--- src/rtl/control_sequencer.sv ---
// Multi-cycle fetch/decode/execute control unit: computes next values for
// an external register bank (PC/IR/ACC/MDR/MAR/zflag) and drives a single
// port memory request. Ports: clk, rst (async, active low), *_reg current
// register values, *_next next register values, mem_req/mem_we/mem_addr/
// mem_wdata/mem_rdata/mem_ready memory handshake, halted status.
module control_sequencer #(
    parameter int DATA_W = 16,
    parameter int ADDR_W = 8
) (
    input  logic              clk,
    input  logic              rst,
    input  logic [ADDR_W-1:0] PC_reg,
    input  logic [DATA_W-1:0] IR_reg,
    input  logic [DATA_W-1:0] ACC_reg,
    input  logic [DATA_W-1:0] MDR_reg,
    input  logic [ADDR_W-1:0] MAR_reg,
    input  logic              zflag_reg,
    output logic [ADDR_W-1:0] PC_next,
    output logic [DATA_W-1:0] IR_next,
    output logic [DATA_W-1:0] ACC_next,
    output logic [DATA_W-1:0] MDR_next,
    output logic [ADDR_W-1:0] MAR_next,
    output logic              zflag_next,
    output logic              mem_req,
    output logic              mem_we,
    output logic [ADDR_W-1:0] mem_addr,
    output logic [DATA_W-1:0] mem_wdata,
    input  logic [DATA_W-1:0] mem_rdata,
    input  logic              mem_ready,
    output logic              halted
);

    typedef enum logic [2:0] {
        FETCH1, FETCH2, FETCH3, DECODE,
        EXEC_RD, EXEC_ALU, EXEC_WR, HALT
    } state_t;

    localparam logic [3:0] OP_LOAD  = 4'h1;
    localparam logic [3:0] OP_STORE = 4'h2;
    localparam logic [3:0] OP_ADD   = 4'h3;
    localparam logic [3:0] OP_SUB   = 4'h4;
    localparam logic [3:0] OP_AND   = 4'h5;
    localparam logic [3:0] OP_JMP   = 4'h6;
    localparam logic [3:0] OP_JZ    = 4'h7;
    localparam logic [3:0] OP_HALT  = 4'hF;

    state_t            state;
    state_t            state_nx;
    logic [3:0]        opcode;
    logic [ADDR_W-1:0] operand;
    logic [DATA_W-1:0] acc_res;

    assign opcode    = IR_reg[DATA_W-1 -: 4];
    assign operand   = IR_reg[ADDR_W-1:0];
    assign mem_addr  = MAR_reg;
    assign mem_wdata = ACC_reg;

    always_ff @(posedge clk or negedge rst) begin
        if (!rst) state <= FETCH1;
        else      state <= state_nx;
    end

    // ALU result; only consumed in EXEC_ALU, where opcode is an ALU op
    always_comb begin
        acc_res = ACC_reg;
        case (opcode)
            OP_LOAD: acc_res = MDR_reg;
            OP_ADD:  acc_res = ACC_reg + MDR_reg;
            OP_SUB:  acc_res = ACC_reg - MDR_reg;
            OP_AND:  acc_res = ACC_reg & MDR_reg;
            default: acc_res = ACC_reg;
        endcase
    end

    always_comb begin
        state_nx   = state;
        PC_next    = PC_reg;
        IR_next    = IR_reg;
        ACC_next   = ACC_reg;
        MDR_next   = MDR_reg;
        MAR_next   = MAR_reg;
        zflag_next = zflag_reg;
        mem_req    = 1'b0;
        mem_we     = 1'b0;
        halted     = 1'b0;
        // While reset is asserted everything holds and no request is made
        if (rst) begin
            case (state)
                FETCH1: begin
                    MAR_next = PC_reg;
                    state_nx = FETCH2;
                end
                FETCH2: begin
                    mem_req = 1'b1;
                    if (mem_ready) begin
                        MDR_next = mem_rdata;
                        state_nx = FETCH3;
                    end
                end
                FETCH3: begin
                    IR_next  = MDR_reg;
                    PC_next  = PC_reg + ADDR_W'(1);
                    state_nx = DECODE;
                end
                DECODE: begin
                    MAR_next = operand;
                    case (opcode)
                        OP_JMP: begin
                            PC_next  = operand;
                            state_nx = FETCH1;
                        end
                        OP_JZ: begin
                            if (zflag_reg) PC_next = operand;
                            state_nx = FETCH1;
                        end
                        OP_LOAD, OP_ADD,
                        OP_SUB, OP_AND: state_nx = EXEC_RD;
                        OP_STORE:       state_nx = EXEC_WR;
                        OP_HALT:        state_nx = HALT;
                        default:        state_nx = FETCH1;
                    endcase
                end
                EXEC_RD: begin
                    mem_req = 1'b1;
                    if (mem_ready) begin
                        MDR_next = mem_rdata;
                        state_nx = EXEC_ALU;
                    end
                end
                EXEC_ALU: begin
                    ACC_next   = acc_res;
                    zflag_next = (acc_res == '0);
                    state_nx   = FETCH1;
                end
                EXEC_WR: begin
                    mem_req = 1'b1;
                    mem_we  = 1'b1;
                    if (mem_ready) state_nx = FETCH1;
                end
                HALT: begin
                    halted = 1'b1;
                end
                default: state_nx = FETCH1;
            endcase
        end
    end

endmodule

--- config.mk ---
export PLATFORM = ihp-sg13g2
export DESIGN_NAME = control_sequencer
export DESIGN_NICKNAME = d
export VERILOG_FILES = /design/src/rtl/control_sequencer.sv
export SDC_FILE = /design/constraint.sdc
export NUM_CORES = 1
export LEC_CHECK = 0
export BUFFER_PORTS_ARGS = -buffer_cell sg13g2_buf_2
export CAP_MARGIN = 20
export CORE_ASPECT_RATIO = 0.9
export CORE_MARGIN = 20
export CORE_UTILIZATION = 58
export CTS_CLUSTER_DIAMETER = 200
export CTS_CLUSTER_SIZE = 8
export DETAILED_ROUTE_END_ITERATION = 8
export GPL_TIMING_DRIVEN = 1
export PLACE_DENSITY_LB_ADDON = 0.1
export SLEW_MARGIN = 5
export SYNTH_ARGS = -nofsm -noshare
export SYNTH_HDL_FRONTEND = slang
export SYNTH_SLANG_ARGS = --single-unit
--- constraint.sdc ---
create_clock -name clk -period 7.95 [get_ports clk]
set_input_delay 1.59 -clock clk [delete_from_list [all_inputs] [get_ports clk]]
set_output_delay 1.59 -clock clk [all_outputs]
set_load 0.03 [all_outputs]
==> results <==
- The share of the synthesized area in the top cell type is 0.115.
- The number of nets in the layout is 918.
- On the final layout, the worst clock skew is 0.00350 ns.
- During placement, the flow inserted port buffers numbering around 180.
- Hold repair after CTS inserted 0 buffers.
- The critical-path cell with the highest stage delay is sg13g2_a221oi_1.
- The post-route total power is between 400 and 500 uW.
- Dividing the final minimum period by the clock period gives 0.766.
- The initial antenna violation count is 0.
- In the routed design, unresolved DRC markers number 0.
- The first element of the critical path is IR_reg[14].
- The count of cells in the finished layout, fillers not included, comes to 833.
- The total count of hold-check failures in the final report was 0.
- The number of tap cells added at floorplan is 0.
- The length in cells of the worst reg-to-reg path is 5.
- In the synthesized netlist the dominant register cell turns out to be sg13g2_dfrbpq_1.
- The final routed wire length divided by cell count is 26.6 um.
- The synthesized netlist net count is 773.
- For this configuration, the core starts out at a cell density of 0.602.
- The worst slew slack as a fraction of its limit is 0.768.
- The antenna diode count is 0.
- The largest family of logic cells by synthesized area is simple AND/OR/NAND/NOR gates.
- The detail route stage leaves a number of antenna-violating nets equal to 0.
- The x dimension of the die is ~150 um.
- The synthesis warning total is 1.
- For this run, the register share of the synthesized area comes to 0.0221.
- STA puts the critical path data required time at 6.36 ns.
- The area added between synthesis and finish is 19.8%.
- The die height is about 140 um.
- The startpoint type of the worst setup path is an input port.
- The reported max-cap violation count is 0.
- The register with the most flip-flops in the layout has 3 of them.
- The largest driver fanout on the critical path is 8.
- The number of filler instances in the final layout is 579.
- Of the post-synthesis cell area, the part taken by muxes is 0.0574.
- The layer with the highest usage is Metal2.
- On the final layout, the worst hold slack is 0.427 ns.
- Ranked by instance count, the synthesized netlist is headed by 84 x sg13g2_o21ai_1, 82 x sg13g2_buf_1, 63 x sg13g2_nand2_1.
- The count of routing violations after the opening detailed-route iteration is approximately 520.
- The sum of overflow across all layers after global routing is 0.
- Timing would allow up to 0.164 GHz.
- The critical path is of the input port to primary output type.
- The number of cells produced by synthesis is 689.
- The tree is rooted in a sg13g2_buf_4.
- The site row count is 26.
- The Metal3 usage is 0.194.
- The area of the core is 11000 um2.
- The library cell occupying the most area in the post-synthesis netlist is sg13g2_o21ai_1.
- The clock insertion delay at the later pin of the skew report is about 0.16 ns.
- The first-pass detailed-route iteration total is 4.
- During I/O placement, the number of pins put on the boundary was roughly 180.
- TritonCTS built the clock tree.
- The worst setup path is captured at a primary output.
- After layout, the minimum clock period comes to between 6 and 7 ns.
- The register with the most flip-flops is state.
- The count of pins over their slew limit is 0.
- The Metal4 demand-to-capacity share in global routing is 0.00173.
- Of the total synthesized cell area, the portion taken by XOR and XNOR cells is 0.0525.
- The worst register-to-register path begins at state[1].
- Summed over all failing endpoints, the final setup total negative slack is 0 ns.
- After synthesis, the netlist uses 35 different library cells.
- The data arrival time of the critical path is approximately 4.5 ns.
- The transition time at the pin with the least slew margin is a little under 0.6 ns.
- The critical register-to-register path endpoint is state[0].
- Once the clock tree was built, the setup fixing pass inserted 0 buffers.
- Setup repair after global routing left no endpoint under its margin.
- The via count of the first global-routing pass was 4903.
- The number of max-fanout violations in the final report is 0.
- The basic-gate share of the synthesized area counting and, or, nand and nor cells is 0.391.
- The maximum VDD drop is approximately 1.1 mV.
- The via density per instance is 6.76.
- The routed design has 22200 um of wire.
- The longest individual stage delay on the worst path is ~0.4 ns.
- Of the cells placed in the final design, the portion with a size suffix greater than 1 is 0.224.
- The largest registers in the layout are state: 3 flops.
- Setup violations remaining at the end of the flow were counted as 0.
- The count of vias placed by the detailed router is 5632.
- In the global route stage, Metal2 resource usage came out at 0.351.
- The number of buffers inserted during clock tree synthesis is 3.
- The maximum number of pins on one net before global-route repair is 9.
- After synthesis the cells add up to 6640 um2.
- Yosys attributes the largest share of cell area to sg13g2_o21ai_1 11%, sg13g2_buf_1 9.0%, sg13g2_a21oi_1 7.5%.
- Among all cell types in the netlist, the one instantiated most often is sg13g2_o21ai_1.
- The compound-cell area share of the yosys netlist was 0.326.
- The total routing usage reported by global routing is 0.131.
- CTS built an H-tree with a depth of 1.
- The run finished with clean final reports.
- In this run the power density over the cells is 52.8 nW/um2.
- The signal on the critical path passes through buf_2 > nor2b_2 > buf_1 > a21oi_1 > xnor2_1 > a22oi_1 > a22oi_1 > nand4_1 > a221oi_1 > or3_1 > a21oi_1 > or4_1 > nor4_1 > nand4_1 > o21ai_1 > buf_2.
- After clock tree synthesis, the clock-pin slew on the worst setup and hold paths is 0.03 ns.
- No sink is reached through more buffers than the 2 on the longest clock path.
- Synthesis inferred 3 register bits.
- Summed over all cells, the static leakage comes to 0.236 uW.
- For flop-to-flop paths, the worst setup slack is 7.01 ns.
- At the end of routability-driven placement, the weighted congestion stood at 0.609.
- The worst hold path belongs to the class flip-flop to flip-flop.
- The first global-routing pass estimated roughly 33000 um of wire.
- The post-DP HPWL is 19000 um.
- The die covers 21600 um2.
- The end-of-flow core utilization is 0.720.
- The number of clock sinks seen by CTS is 3.
- Once the clock tree was built, the resizer swapped 0 gates to a different size.
- Counting tap cells, the placed design contains a total of 829 instances.
- In this run the mean area of a mapped cell was 9.64 um2.
- The endpoint of the most critical setup path is zflag_next.
-- layout make-up --
class                   instances  area (um2)  area share
repair buffers                233        2010       0.253
inverters                      48         261      0.0329
clock inverters                 1        5.44    0.000684
multi-input cells             545        5490       0.690
flip-flops and latches          3         147      0.0185
clock buffers                   3        43.5     0.00548
-- metal layers --
metal | up-vias | wire length, um
Metal5 | - | 35
Metal3 | 355 | 9370
Metal1 | 2694 | -
Metal4 | 13 | 1770
Metal2 | 2570 | 11000
-- critical path, delay by kind of cell --
| family | cells | cell delay, ns |
|---|---|---|
| buffers and inverters | 3 | 0.44 |
| xor gates and xnor gates | 1 | 0.14 |
| AOI/OAI and AO/OA | 6 | 1.10 |
| and+or+nand+nor | 6 | 1.20 |
-- where the power goes --
group          internal, uW  switching, uW
clock                  14.1           5.78
combinational           128            237
sequential             29.5           4.96
total                   172            248
-- cells in the final DEF (no fill, tap or decap), types with 12 or more instances in the layout --
master	n
sg13g2_nand2_1	63
sg13g2_xnor2_1	20
sg13g2_a21oi_1	55
sg13g2_a22oi_1	34
sg13g2_nor3_1	23
sg13g2_nand3_1	41
sg13g2_a21o_1	18
sg13g2_o21ai_1	84
sg13g2_nand2b_1	18
sg13g2_nand4_1	12
sg13g2_buf_1	58
sg13g2_a221oi_1	18
sg13g2_mux2_1	21
sg13g2_inv_1	49
sg13g2_nor4_1	14
sg13g2_nor2_1	50
sg13g2_buf_2	175
sg13g2_and2_1	18
-- metrics by stage --
| stage | worst slack (ns) | instance area [um2] |
|---|---|---|
| detailed placement | 1.96 | 7900 |
| global route | 1.67 | 7950 |
| CTS | 1.95 | 7950 |
| floorplan | 2.53 | 6640 |
| global placement | 2.06 | 7900 |
| finish | 1.86 | 7950 |
-- cells by family after synthesis --
group | count (synthesis)
buffers and inverters | 141
and+or+nand+nor | 288
AOI/OAI and AO/OA | 212
xor gates and xnor gates | 24
muxes | 21
DFF | 3
-- how the worst min path moves through the flow --
stage / startpoint / to / slack, ns / depth (start not counted)
2_1_floorplan: state[1] / state[2] / 0.38 / 2
3_3_place_gp: state[1] / state[2] / 0.39 / 2
3_5_place_dp: state[1] / state[2] / 0.41 / 2
4_1_cts: state[1] / state[2] / 0.42 / 2
5_1_grt: state[1] / state[2] / 0.46 / 2
6_report: state[1] / state[2] / 0.43 / 2
No activity file was read; power rests on OpenSTA's default activity.
